## config.mk

```make
export PLATFORM = asap7
export DESIGN_NAME = divider_prog
export DESIGN_NICKNAME = d
export VERILOG_FILES = /design/src/rtl/divider_prog.sv
export SDC_FILE = /design/constraint.sdc
export NUM_CORES = 1
export LEC_CHECK = 0
export BUFFER_PORTS_ARGS = -buffer_cell BUFx2_ASAP7_75t_R
export CAP_MARGIN = 30
export CORE_MARGIN = 1
export CORE_UTILIZATION = 35
export CORNER = BC
export DETAILED_ROUTE_END_ITERATION = 7
export PLACE_DENSITY = 0.59
export SLEW_MARGIN = 10
export SYNTH_ARGS = -nofsm -noshare
export SYNTH_HDL_FRONTEND = slang
export SYNTH_SLANG_ARGS = --single-unit
```

## constraint.sdc

```tcl
# times in ps, capacitances in fF
create_clock -name clk -period 330 [get_ports clk]
set_clock_uncertainty 10 [all_clocks]
set_input_delay 0 -clock clk [delete_from_list [all_inputs] [get_ports clk]]
set_output_delay 0 -clock clk [all_outputs]
set_load 1 [all_outputs]
```

## src/rtl/divider_prog.sv

```systemverilog
// rtl/divider_prog.sv - runtime-programmable clock divider with tick strobe and glitch-free reload
// Optional phase-align input enabled by DIVIDER_PROG_SYNC_EN.
module divider_prog #(
  parameter int WIDTH    = 24,
  parameter int DIV_RST  = 12000000,
  parameter int HIGH_RST = 6000000
) (
  input  logic             clk,
  input  logic             rst,
  input  logic             en,
  input  logic             load,
  input  logic [WIDTH-1:0] div_in,
  input  logic [WIDTH-1:0] high_in,
`ifdef DIVIDER_PROG_SYNC_EN
  input  logic             sync,
`endif
  output logic             pending,
  output logic             tick,
  output logic             clkout
);

  localparam logic [WIDTH-1:0] ONE        = WIDTH'(1);
  localparam logic [WIDTH-1:0] DIV_RST_W  = (DIV_RST == 0) ? ONE : WIDTH'(DIV_RST);
  localparam logic [WIDTH-1:0] HIGH_RST_W = WIDTH'(HIGH_RST);

  logic [WIDTH-1:0] cnt, cnt_nxt;
  logic [WIDTH-1:0] div_act, div_act_nxt;
  logic [WIDTH-1:0] high_act, high_act_nxt;
  logic [WIDTH-1:0] div_sh, div_sh_nxt;
  logic [WIDTH-1:0] high_sh, high_sh_nxt;
  logic             pending_q, pending_nxt;
  logic             tick_q, tick_nxt;
  logic             clkout_q, clkout_nxt;

  logic [WIDTH-1:0] div_in_m;
  logic [WIDTH-1:0] new_div;
  logic [WIDTH-1:0] new_high;
  logic             have_new;
  logic             wrap;
  logic             restart;

  // A load in the same cycle as an apply point bypasses the shadow registers.
  always_comb begin
    div_in_m = (div_in == '0) ? ONE : div_in;
    have_new = pending_q | load;
    new_div  = load ? div_in_m : div_sh;
    new_high = load ? high_in  : high_sh;
    wrap     = (cnt >= (div_act - ONE));
`ifdef DIVIDER_PROG_SYNC_EN
    restart  = wrap | sync;
`else
    restart  = wrap;
`endif
  end

  always_comb begin
    cnt_nxt      = cnt;
    div_act_nxt  = div_act;
    high_act_nxt = high_act;
    div_sh_nxt   = div_sh;
    high_sh_nxt  = high_sh;
    pending_nxt  = pending_q;
    tick_nxt     = 1'b0;
    clkout_nxt   = clkout_q;

    if (load) begin
      div_sh_nxt  = div_in_m;
      high_sh_nxt = high_in;
    end

    if (en) begin
      clkout_nxt = (cnt < high_act);
      if (restart) begin
        cnt_nxt  = '0;
        tick_nxt = 1'b1;
        if (have_new) begin
          div_act_nxt  = new_div;
          high_act_nxt = new_high;
          pending_nxt  = 1'b0;
        end
      end else begin
        cnt_nxt = cnt + ONE;
        if (load) begin
          pending_nxt = 1'b1;
        end
      end
    end else if (have_new) begin
      // Output is frozen while disabled, so new values can take effect at once.
      div_act_nxt  = new_div;
      high_act_nxt = new_high;
      cnt_nxt      = '0;
      pending_nxt  = 1'b0;
    end
  end

  always_ff @(posedge clk or posedge rst) begin
    if (rst) begin
      cnt       <= '0;
      div_act   <= DIV_RST_W;
      high_act  <= HIGH_RST_W;
      div_sh    <= DIV_RST_W;
      high_sh   <= HIGH_RST_W;
      pending_q <= 1'b0;
      tick_q    <= 1'b0;
      clkout_q  <= 1'b0;
    end else begin
      cnt       <= cnt_nxt;
      div_act   <= div_act_nxt;
      high_act  <= high_act_nxt;
      div_sh    <= div_sh_nxt;
      high_sh   <= high_sh_nxt;
      pending_q <= pending_nxt;
      tick_q    <= tick_nxt;
      clkout_q  <= clkout_nxt;
    end
  end

  assign pending = pending_q;
  assign tick    = tick_q;
  assign clkout  = clkout_q;

endmodule

```

# == Yosys cells after proc, flatten, opt, wreduce, memory -nomap -nowiden ==
# Index checks and enable logic that the tools add are counted.
# totals
rom_bits,0
mem_bits_rw,0
out_inout_bits,3
latch_bits,0
register_bits,123
memories,0
# op_classes
magnitude_cmp,2
n_mux,18
n_mul,0
addsub,2
bitwise_logic,1
div_mod_pow,0
reduce_logical,2
eq_ne,2
shift,0
# ops
op,n
two-way mux 24 bit,12
adder 24 x 1 -> 24 bit (second input constant),1
>= comparator 24 bit,1
logical NOT 24 bit,1
< comparator 24 bit,1
subtractor 24 x 1 -> 24 bit (second input constant),1
two-way mux 1 bit,6
inequality test 3 x 1 -> 1 bit (second input constant),1
inequality test 2 x 1 -> 1 bit (second input constant),1
nonzero test 2 bit,1
OR 1 bit,1

# == Longest topological paths before layout ==
# Gate-level depths: netlist (run 1).
# depth
ltp_word,6
depth_mapped,15
depth_no_buf,10

# == Worst setup path before layout (run 1) ==
# OpenSTA, ideal clock, no wires.
# synth_path
path_type,register -> register
startpoint,reg div_act[6]
endpoint,reg div_act[19]
required_ps,305.1
stages_incl_launch_ff,14
synth_period_minus_slack_ps,370.9
path_buffers,4
slack_ps,-40.9
arrival_ps,346.0
cell_sequence,DFFASRHQNx1 > AND3x1 > BUFx6f > AND5x2 > BUFx6f > AND5x2 > XNOR2x2 > AO221x1 > OR4x1 > AOI21x1 > BUFx3 > BUFx6f > OR4x1 > AND5x2
# synth_via
elab_chain_len,3
# synth_lines
element,line_no,rtl
from (decl),27,"logic [WIDTH-1:0] div_act, div_act_nxt;"
from (signal assigned),108,div_act <= div_act_nxt;
subtractor 24 x 1 -> 24 bit,48,wrap = (cnt >= (div_act - ONE));
>= comparator 24 bit,48,
inequality test 2 x 1 -> 1 bit (no source line),-,
# No other way between the ends.
# A chain may end at the register's enable or synchronous reset.

# == Worst setup path after layout (run 1) ==
# layout_path
startpoint,reg div_act[8]
endpoint,reg div_act[3]
# Same word-level chain as after synthesis.

==> results.py, run 1 <==
metrics = {
    "setup_path": {
        "critPathArrivalTime_ps": 380,
        "critPathLaunchType": "flop",
        "path_max_fanout": 8,
        "end_kind": "flop",
        "cp.required_ps": 367,
        "path_class": "reg2reg",
    },
    "floorplanning": {
        "fp.dieArea_um2": 462,
        "coreArea_um2": 373,
        "die_y_um": 21.5,
        "top_level_ports": 55,
        "std_cell_rows": 71,
        "start_util_pct": 35.7,
        "die_w_um": 21.5,
    },
    "timing": {
        "post-route-period-util_pct": 104,
        "max_freq_mhz": 2910,
        "setup_violations": 66,
        "rsz0062_at_grt": "true",
        "maxSlewViolCount": 0,
        "period_needed_ps": 344,
        "fin_setup_tns_ps": -566,
        "hold_viol_final": 0,
        "slew_headroom_pct": 31.3,
        "setup_slack_ps": -13.7,
        "tightest_slew_ps": 220,
    },
    "drt": {
        "dr.first_iter.drc_count": 246,
        "ant_nets": 0,
        "m3_length_um": 1700,
        "drcViolationCount": 0,
        "dr.pass1.iters": 4,
        "dr_wl_m4_um": 222,
        "routed_via_density": 7.07,
        "routedWlPerCell_um": 2.14,
        "drt-total-wl_um": 3350,
        "num_vias": 11100,
        "wl_m2_um": 1360,
    },
    "logic_synthesis": {
        "ys_warn_count": 1,
        "ys_ff_latch": 123,
        "synth_cell_type_count": 40,
        "syn_avg_cell_area_um2": 0.133,
        "syn_area_um2": 133,
        "synth_flop_cell": "DFFASRHQNx1",
        "async_reset_ff_share_pct": 100,
        "syn_inst": 997,
        "ys_seq_area_share_pct": 35.0,
    },
    "cts": {
        "clk_pin_slew_worst_paths_ps": 12,
        "cts_tree": "built",
        "cts_made_buffers": 17,
        "max-clock-path-buffers": 2,
        "htreeDepth": 4,
        "cts-root-buf": "BUFx4",
        "clk_latency_ps": 65,
        "clock_sinks": 123,
    },
    "global_routing": {
        "grt_util_all_layers_pct": 8.86,
        "grt_max_degree": 121,
        "grt_pass1_wl_um": 5260,
        "grt_pass1_vias": 10300,
        "grt_remaining_overflow": 0,
    },
    "power": {
        "total_power_w": 0.00184,
        "ir_worst_vdd_uv": 4350,
        "leakage_nw": 102,
        "power.density_mw_per_mm2": 10700,
    },
    "final_layout": {
        "fin_nets": 1462,
        "final_common_cell": "BUFx2",
        "num_antenna_cells": 0,
        "n_fill_cell": 1818,
        "layout.cells.most_common_list": "BUFx2 (309), OR3x1 (185), DFFASRHQNx1 (123), TIEHIx1 (123), INVx1 (72)",
        "drive_gt1_share_pct": 41.7,
        "area_growth_pct": 28.8,
    },
    "min_path": {
        "holdCritPathClass": "in2async",
    },
    "placed_design": {
        "port_buffers": 54,
        "gp_congestion": 0.575,
        "hpwlAfterDp_um": 2130,
    },
    "run": {
        "drv_cap": 0,
    },
    "outcome": {
        "status": "finished with violations",
        "violations": "setup timing",
    },
}
-- registers in the layout, indices dropped and copies added (netlist names) --
signal and cells:
cnt 24, div_act 24, div_sh 24, high_act 24
high_sh 24, clkout 1, pending 1, tick 1
-- stage by stage --
step                      hold slack (ps)  utilization [%]  area, um^2  std cells  setup slack (ps)
after floorplan                      6.69                -         139       1119             -29.5
after global placement               2.03             38.8         145       1267             -12.4
after detailed placement             2.60             38.8         145       1267             -14.1
after CTS                            1.38             45.9         171       1563             -10.2
after global routing                 1.04             46.0         171       1565             -21.2
final                                1.67             46.0         171       1565             -13.7
-- layer usage --
| metal | track usage (%) | up-vias | share of wire (%) |
|---|---|---|---|
| M7 | 0 | - | 0 |
| M3 | 18.6 | 547 | 51 |
| M6 | 0 | 0 | 0 |
| M1 | - | 4242 | - |
| M5 | 1.74 | 0 | 1.8 |
| M2 | 20.7 | 6228 | 41 |
| M4 | 1.93 | 48 | 6.6 |
-- critical path, cell delays in order (launching register included) --
cell,delay (ps)
DFFASRHQNx1,43
AND4x2,33
AND5x2,40
AND5x2,29
XNOR2x2,25
AO221x1,24
OR4x1,31
AOI21x1,15
BUFx6f,18
BUFx12f,14
OR4x1,13
AND5x1,26
-- cell families after synthesis --
logic type,share of synthesized area [%]
and+or+nand+nor,35.8
buffers and inverters,10.5
AOI/OAI and AO/OA,12.4
DFF,35.0
xor gates and xnor gates,5.18
adders and majority gates,0.986
other,0.0329
-- cells in the mapped netlist, types with 2 or more instances --
cell type / count / area share, %
AOI211x1: 2 / 0.26
AO222x2: 2 / 0.26
OR2x2: 4 / 0.26
AND3x1: 21 / 1.4
OR5x1: 6 / 0.53
AND2x4: 10 / 1.1
AND2x2: 15 / 0.99
AOI21x1: 8 / 0.70
AND4x1: 12 / 0.92
AO221x1: 8 / 0.88
BUFx6f: 9 / 0.99
XNOR2x2: 32 / 3.9
BUFx3: 9 / 0.59
NAND2x1: 36 / 2.4
AND5x2: 22 / 4.8
AO31x2: 3 / 0.53
OR4x1: 54 / 4.1
AO22x1: 7 / 0.69
OR3x1: 185 / 12
XOR2x2: 11 / 1.3
BUFx2: 113 / 6.2
INVx1: 73 / 2.4
NAND3x1: 3 / 0.36
OAI21x1: 13 / 1.1
AND5x1: 29 / 2.5
BUFx4f: 4 / 0.35
OA21x2: 13 / 1.0
AND3x2: 9 / 0.69
OA211x2: 10 / 0.88
OA22x2: 4 / 0.44
MAJx2: 10 / 0.99
AO21x1: 73 / 4.8
DFFASRHQNx1: 123 / 35
AO32x1: 5 / 0.44
NOR2x1: 54 / 3.5
-- area by class of cell --
| type | count | area [um^2] | share of cell area (%) |
|---|---|---|---|
| Multi-Input combinational cell | 665 | 73.1 | 42.7 |
| Clock buffer | 27 | 5.48 | 3.20 |
| Tap cell | 142 | 4.14 | 2.42 |
| Sequential cell | 123 | 46.6 | 27.2 |
| Clock inverter | 5 | 0.452 | 0.264 |
| Timing Repair Buffer | 407 | 33.0 | 19.2 |
| Inverter | 73 | 3.22 | 1.88 |
| Tie cell | 123 | 5.38 | 3.14 |
-- power by group --
group          switching, W  leakage [nW]  internal [W]
combinational      0.000264          82.5      0.000293
clock              0.000249          5.57      0.000475
sequential        0.0000463          14.0      0.000510
-- path summary, 6_finish.rpt --
check                                  startpoint                 endpoint  slack (ps)  depth (start not counted)
hold / removal                                rst      div_sh[6]$_DFF_PP0_           2                          7
setup / recovery           div_act[8]$_DFFE_PP1P_   div_act[3]$_DFFE_PP0P_         -14                         11
setup reg to reg           div_act[8]$_DFFE_PP1P_   div_act[3]$_DFFE_PP0P_         -14                         11
hold reg to reg                clkout$_DFFE_PP0P_       clkout$_DFFE_PP0P_          41                          2
max in group asynchronous                     rst  high_act[7]$_DFFE_PP1P_         212                          8
min in group clk                      high_in[18]    high_sh[18]$_DFF_PP0_           5                          7
-- timing repair --
| action | 4_1_cts | 5_1_grt |
|---|---|---|
| setup buffers | 3 | 2 |
| endpoints found under the hold margin | 226 | 0 |
| cloned | 7 | 0 |
| hold buffers | 254 | 0 |
| gates resized for setup | 33 | 3 |
| pin swaps | 28 | 15 |
| setup endpoints to repair | 72 | 72 |
No activity file was read; power rests on OpenSTA's default activity.
==> run 2, diff against run 1 <==
--- a/config.mk
+++ b/config.mk
@@ -8,10 +8,10 @@
 export BUFFER_PORTS_ARGS = -buffer_cell BUFx2_ASAP7_75t_R
 export CAP_MARGIN = 30
 export CORE_MARGIN = 1
-export CORE_UTILIZATION = 35
+export CORE_UTILIZATION = 45
 export CORNER = BC
 export DETAILED_ROUTE_END_ITERATION = 7
-export PLACE_DENSITY = 0.59
+export PLACE_DENSITY = 0.7
 export SLEW_MARGIN = 10
 export SYNTH_ARGS = -nofsm -noshare
 export SYNTH_HDL_FRONTEND = slang
==> run 2 against run 1 <==
  * The run still ends with setup timing unresolved
  * Sequential power about the same
  * Sequential cell count unchanged
  * Count of clock-buffer cells in the layout decreased by 1
  * Sequential share of layout area increased by 0.42 points
  * Core utilization increased by 12 points
  * Critical path type unchanged
  * Highest routed layer unchanged
==> results.py, run 2 (synthesis gave the netlist of run 1 again) <==
metrics = {
    "timing": {
        "period_needed_ps": 348,
        "post-route-period-util_pct": 106,
        "hold_viol_final": 0,
        "max_freq_mhz": 2870,
        "setup_slack_ps": -18.4,
        "maxSlewViolCount": 0,
        "slew_headroom_pct": 27.6,
        "setup_violations": 72,
        "rsz0062_at_grt": "true",
        "tightest_slew_ps": 232,
        "fin_setup_tns_ps": -845,
        "whs_ps": 5.72,
    },
    "drt": {
        "dr.pass1.iters": 4,
        "num_vias": 11100,
        "drcViolationCount": 0,
        "dr.first_iter.drc_count": 231,
        "routed_via_density": 7.18,
        "ant_nets": 0,
        "routedWlPerCell_um": 2.04,
        "drt-total-wl_um": 3140,
    },
    "cts": {
        "cts_made_buffers": 17,
        "cts_tree": "built",
        "htreeDepth": 4,
        "max-clock-path-buffers": 2,
        "cts-root-buf": "BUFx4",
        "clk_pin_slew_worst_paths_ps": 13,
        "clk_latency_ps": 63,
        "clock_sinks": 123,
    },
    "floorplanning": {
        "std_cell_rows": 63,
        "fp.dieArea_um2": 368,
        "die_w_um": 19.2,
        "coreArea_um2": 291,
        "die_y_um": 19.2,
        "start_util_pct": 45.7,
        "top_level_ports": 55,
    },
    "power": {
        "total_power_w": 0.00173,
        "power.density_mw_per_mm2": 10300,
        "leakage_nw": 99.3,
        "ir_worst_vdd_uv": 4570,
    },
    "setup_path": {
        "cp-startpoint": "div_act[3]$_DFFE_PP0P_",
        "path_class": "reg2reg",
        "critPathLaunchType": "flop",
        "worstRegToRegCells": 11,
        "ff2ff_setup_slack_ps": -18,
        "end_kind": "flop",
        "reg2reg_from": "div_act[3]$_DFFE_PP0P_",
        "path_max_fanout": 12,
        "critPathArrivalTime_ps": 386,
        "r2r-end": "high_act[9]$_DFFE_PP0P_",
        "cp.required_ps": 367,
        "critPathCapture": "high_act[9]$_DFFE_PP0P_",
    },
    "final_layout": {
        "drive_gt1_share_pct": 41.5,
        "num_antenna_cells": 0,
        "n_fill_cell": 1454,
        "multiInputGateArea_um2": 73.0,
        "area_growth_pct": 26.8,
        "fin_nets": 1455,
        "seq_area_um2": 46.6,
        "layout.cells.most_common_list": "BUFx2 (313), OR3x1 (185), DFFASRHQNx1 (123), TIEHIx1 (123), INVx1 (72)",
        "final_common_cell": "BUFx2",
    },
    "global_routing": {
        "grt_util_all_layers_pct": 10.5,
        "grt_pass1_wl_um": 5030,
        "grt_max_degree": 121,
        "grt_remaining_overflow": 0,
        "grt_pass1_vias": 10300,
    },
    "outcome": {
        "violations": "setup timing",
        "status": "finished with violations",
    },
    "placed_design": {
        "hpwlAfterDp_um": 1990,
        "gp_congestion": 0.571,
        "dp_slack_ps": -14.6,
        "port_buffers": 54,
    },
    "run": {
        "drv_cap": 0,
    },
    "min_path": {
        "holdCritPathClass": "in2reg",
    },
}
## run 2: cell types whose count changed in the layout (fill, tap and decap cells not counted), moves of 2 or more
| cell | delta |
|---|---|
| BUFx12f | -2 |
| BUFx2 | +4 |
| INVx3 | +2 |
| BUFx3 | -2 |
| BUFx12 | -6 |
| INVx5 | -2 |
| BUFx6f | -4 |
## run 2: timing repair
| action | 4_1_cts | 5_1_grt |
|---|---|---|
| hold endpoints to repair | 207 | 0 |
| resized for setup | 14 | 13 |
| gates cloned | 3 | 2 |
| hold buffers | 254 | 0 |
| endpoints found under the setup margin | 72 | 73 |
| pin swaps | 2 | 12 |
| setup buffers | 0 | 3 |
## run 2: metrics by stage
stage               instance area (um^2)  util, %  instances
floorplan                            139        -       1119
global placement                     144     49.4       1248
detailed placement                   144     49.4       1248
CTS                                  168     57.7       1536
global route                         169     58.0       1541
finish                               169     58.0       1541
## run 2: routing by layer
metal | share of wire [%] | wire length [um] | global-route usage (%) | vias up
M1 | - | - | - | 4227
M2 | 36 | 1120 | 23.5 | 6027
M3 | 53 | 1670 | 23.1 | 735
M4 | 9.1 | 286 | 2.00 | 72
M5 | 2.1 | 67 | 2.22 | 0
M6 | 0 | 0 | 0 | 0
M7 | 0 | 0 | 0 | -
## run 2: layout make-up
class                   count  area share [%]
multi-input cells         665            43.3
flip-flops and latches    123            27.6
repair buffers            400            18.9
tie cells                 123            3.19
clock buffers              26            2.70
well taps                 126            2.18
inverters                  73            1.91
clock inverters             5           0.233
## run 2: worst max-delay path: stages (launching register included)
cell,delay [ps]
DFFASRHQNx1,43
AND5x2,36
AND5x2,37
AND5x2,29
XNOR2x2,25
AO221x1,24
OR4x1,32
AOI21x1,15
BUFx3,17
BUFx6f,14
OR4x1,14
AND5x1,28
## run 2: power breakdown
| part | internal, W | leakage [nW] | switching, W | total (W) |
|---|---|---|---|---|
| Clock | 0.000381 | 4.46 | 0.000238 | 0.000619 |
| Combinational | 0.000293 | 80.8 | 0.000266 | 0.000559 |
| Sequential | 0.000510 | 14.0 | 0.0000448 | 0.000555 |
## run 2: worst min path at each step
stage                            from                    end  slack [ps]  depth (start not counted)
after global routing       high_in[1]   high_sh[1]$_DFF_PP0_           5                          7
after detailed placement          rst    cnt[11]$_DFFE_PP0P_           2                          2
after floorplan           high_in[22]  high_sh[22]$_DFF_PP1_           7                          2
after CTS                  high_in[0]   high_sh[0]$_DFF_PP0_           4                          7
after global placement            rst    cnt[10]$_DFFE_PP0P_           1                          2
final                      high_in[2]   high_sh[2]$_DFF_PP0_           6                          7
==> run 3, diff against run 2 <==
--- a/config.mk
+++ b/config.mk
@@ -8,10 +8,11 @@
 export BUFFER_PORTS_ARGS = -buffer_cell BUFx2_ASAP7_75t_R
 export CAP_MARGIN = 30
 export CORE_MARGIN = 1
-export CORE_UTILIZATION = 45
+export CORE_UTILIZATION = 42
 export CORNER = BC
 export DETAILED_ROUTE_END_ITERATION = 7
-export PLACE_DENSITY = 0.7
+export HOLD_SLACK_MARGIN = 10.0
+export PLACE_DENSITY = 0.68
 export SLEW_MARGIN = 10
 export SYNTH_ARGS = -nofsm -noshare
 export SYNTH_HDL_FRONTEND = slang
==> run 3 against run 2 <==
  * First-iteration DRC count is 45% higher
  * Combinational power rose by 3%
  * Sequential share of layout area shrank 0.60 points
  * The flow still finishes with violations (setup timing)
  * Highest routed layer unchanged
  * Register-to-register slack lost 5 ps
==> results.py, run 3 (synthesis gave the netlist of run 1 again) <==
metrics = {
    "setup_path": {
        "path_class": "reg2reg",
        "critPathArrivalTime_ps": 400,
        "cpMostUsedCell": "AND5x2",
        "end_kind": "flop",
        "path_max_fanout": 27,
        "crit_path_max_incr_delay_ps": 44,
        "cp.required_ps": 376,
        "crit_path_top_delay_cell": "DFFASRHQNx1",
        "cp_cell_sequence": "AND5x2, AND5x2, AND5x2, XNOR2x2, AO221x1, OR4x1, AO21x2, BUFx12f, OR3x1, AND5x2",
        "critPathLaunchType": "flop",
    },
    "placed_design": {
        "port_buffers": 54,
        "hpwlAfterDp_um": 2040,
        "dpl.cell_count": 1257,
        "dpl_cell_area_um2": 144,
        "gp_congestion": 0.580,
    },
    "power": {
        "power_frac_seq_pct": 31.2,
        "p_comb_share_pct": 32.5,
        "power.density_mw_per_mm2": 10300,
        "clkPwrFrac_pct": 36.3,
        "p_int_w": 0.00122,
        "ir_worst_vdd_uv": 3750,
        "leakage_nw": 102,
        "switching_power_w": 0.000554,
        "switching_share_pct": 31.3,
    },
    "timing": {
        "rsz0062_at_grt": "true",
        "tightest_slew_ps": 248,
        "post-route-period-util_pct": 107,
        "setup_slack_ps": -23.8,
        "period_needed_ps": 354,
        "maxSlewViolCount": 0,
        "max_freq_mhz": 2830,
        "setup_violations": 71,
        "slew_headroom_pct": 22.5,
        "hold_viol_final": 0,
    },
    "global_routing": {
        "grt_remaining_overflow": 0,
        "grt_max_degree": 121,
        "grt_pass1_vias": 10300,
        "grt_pass1_wl_um": 5170,
        "grt_util_all_layers_pct": 10.3,
    },
    "drt": {
        "num_vias": 11600,
        "routed_via_density": 7.27,
        "routedWlPerCell_um": 2.12,
        "dr.first_iter.drc_count": 334,
        "ant_nets": 0,
        "drcViolationCount": 0,
        "dr.pass1.iters": 4,
        "drt-total-wl_um": 3370,
    },
    "final_layout": {
        "n_fill_cell": 1436,
        "fin_nets": 1503,
        "drive_gt1_share_pct": 43.2,
        "final_common_cell": "BUFx2",
        "fin_area_um2": 173,
        "num_antenna_cells": 0,
        "finalNonFillerCells": 1592,
        "area_growth_pct": 29.7,
        "layout.cells.most_common_list": "BUFx2 (355), OR3x1 (185), DFFASRHQNx1 (123), TIEHIx1 (123), BUFx3 (75)",
    },
    "outcome": {
        "violations": "setup timing",
        "status": "finished with violations",
    },
    "cts": {
        "cts_tree": "built",
        "cts_made_buffers": 17,
        "htreeDepth": 4,
        "cts-root-buf": "BUFx4",
        "clk_pin_slew_worst_paths_ps": 11,
        "clock_sinks": 123,
        "clk_latency_ps": 63,
        "max-clock-path-buffers": 2,
    },
    "floorplanning": {
        "die_w_um": 19.8,
        "die_y_um": 19.8,
        "fp.dieArea_um2": 392,
        "coreArea_um2": 312,
        "top_level_ports": 55,
        "start_util_pct": 42.7,
        "std_cell_rows": 65,
    },
    "min_path": {
        "holdCritPathClass": "in2reg",
    },
    "run": {
        "drv_cap": 0,
    },
}
[run 3: timing repair]
action                     4_1_cts  5_1_grt
gates resized for setup         14        6
setup buffers                    2        1
pin swaps                        4        8
gates cloned                     3        0
setup endpoints to repair       73       72
hold buffers                   259       40
hold endpoints to repair       223       22
[run 3: cell type report]
cell class / instances / area (um^2) / share of cell area [%]
repair buffers: 448 / 35.5 / 20.6
multi-input cells: 665 / 72.9 / 42.2
well taps: 130 / 3.79 / 2.20
tie cells: 123 / 5.38 / 3.12
clock buffers: 26 / 4.81 / 2.79
flip-flops and latches: 123 / 46.6 / 27.0
clock inverters: 4 / 0.335 / 0.194
inverters: 73 / 3.22 / 1.87
[run 3: critical path, delay by kind of cell (launching register included)]
kind            cells  cell delay [ps]
compound gates      2               54
xor+xnor            1               25
buf+inv             1               19
flops               1               44
simple gates        6              181
[run 3: path summary, 6_finish.rpt]
kind,startpoint,to,slack [ps],depth (start not counted)
max in group asynchronous,rst,high_sh[7]$_DFF_PP1_,196,8
min,load,high_sh[7]$_DFF_PP1_,10,5
max reg2reg,div_act[3]$_DFFE_PP0P_,div_act[22]$_DFFE_PP0P_,-24,10
min reg2reg,clkout$_DFFE_PP0P_,clkout$_DFFE_PP0P_,41,2
max,div_act[3]$_DFFE_PP0P_,div_act[22]$_DFFE_PP0P_,-24,10
min in group asynchronous,rst,cnt[13]$_DFFE_PP0P_,15,8
[run 3: power by group through the flow]
| stage | clock (W) | sequential (W) | combinational (W) |
|---|---|---|---|
| after floorplan | 0 | 0.000567 | 0.000404 |
| after global placement | 0 | 0.000561 | 0.000472 |
| after detailed placement | 0 | 0.000562 | 0.000476 |
| after CTS | 0.000647 | 0.000553 | 0.000554 |
| after global routing | 0.000663 | 0.000557 | 0.000597 |
| final | 0.000644 | 0.000554 | 0.000575 |
[run 3: stage by stage]
step / TNS [ps] / total power (W) / worst slack (ps) / util (%) / hold slack, ps
global placement: -1073 / 0.00103 / -20.8 / 46.3 / 10.1
finish: -1117 / 0.00177 / -23.8 / 55.3 / 10.3
global route: -1647 / 0.00182 / -31.3 / 55.3 / 10.8
floorplan: -1351 / 0.000971 / -29.5 / - / 6.69
CTS: -833 / 0.00175 / -16.6 / 54.3 / -20.8
detailed placement: -1390 / 0.00104 / -25.3 / 46.3 / 10.1
[run 3: per-layer routing]
metal	share of wire, %	up-vias	global-route usage [%]	routed length (um)
M1	-	4322	-	-
M2	35	6341	23.7	1190
M3	52	847	22.1	1770
M4	10	70	1.90	344
M5	2.0	0	1.75	69
M6	0	0	0	0
M7	0	-	0	0
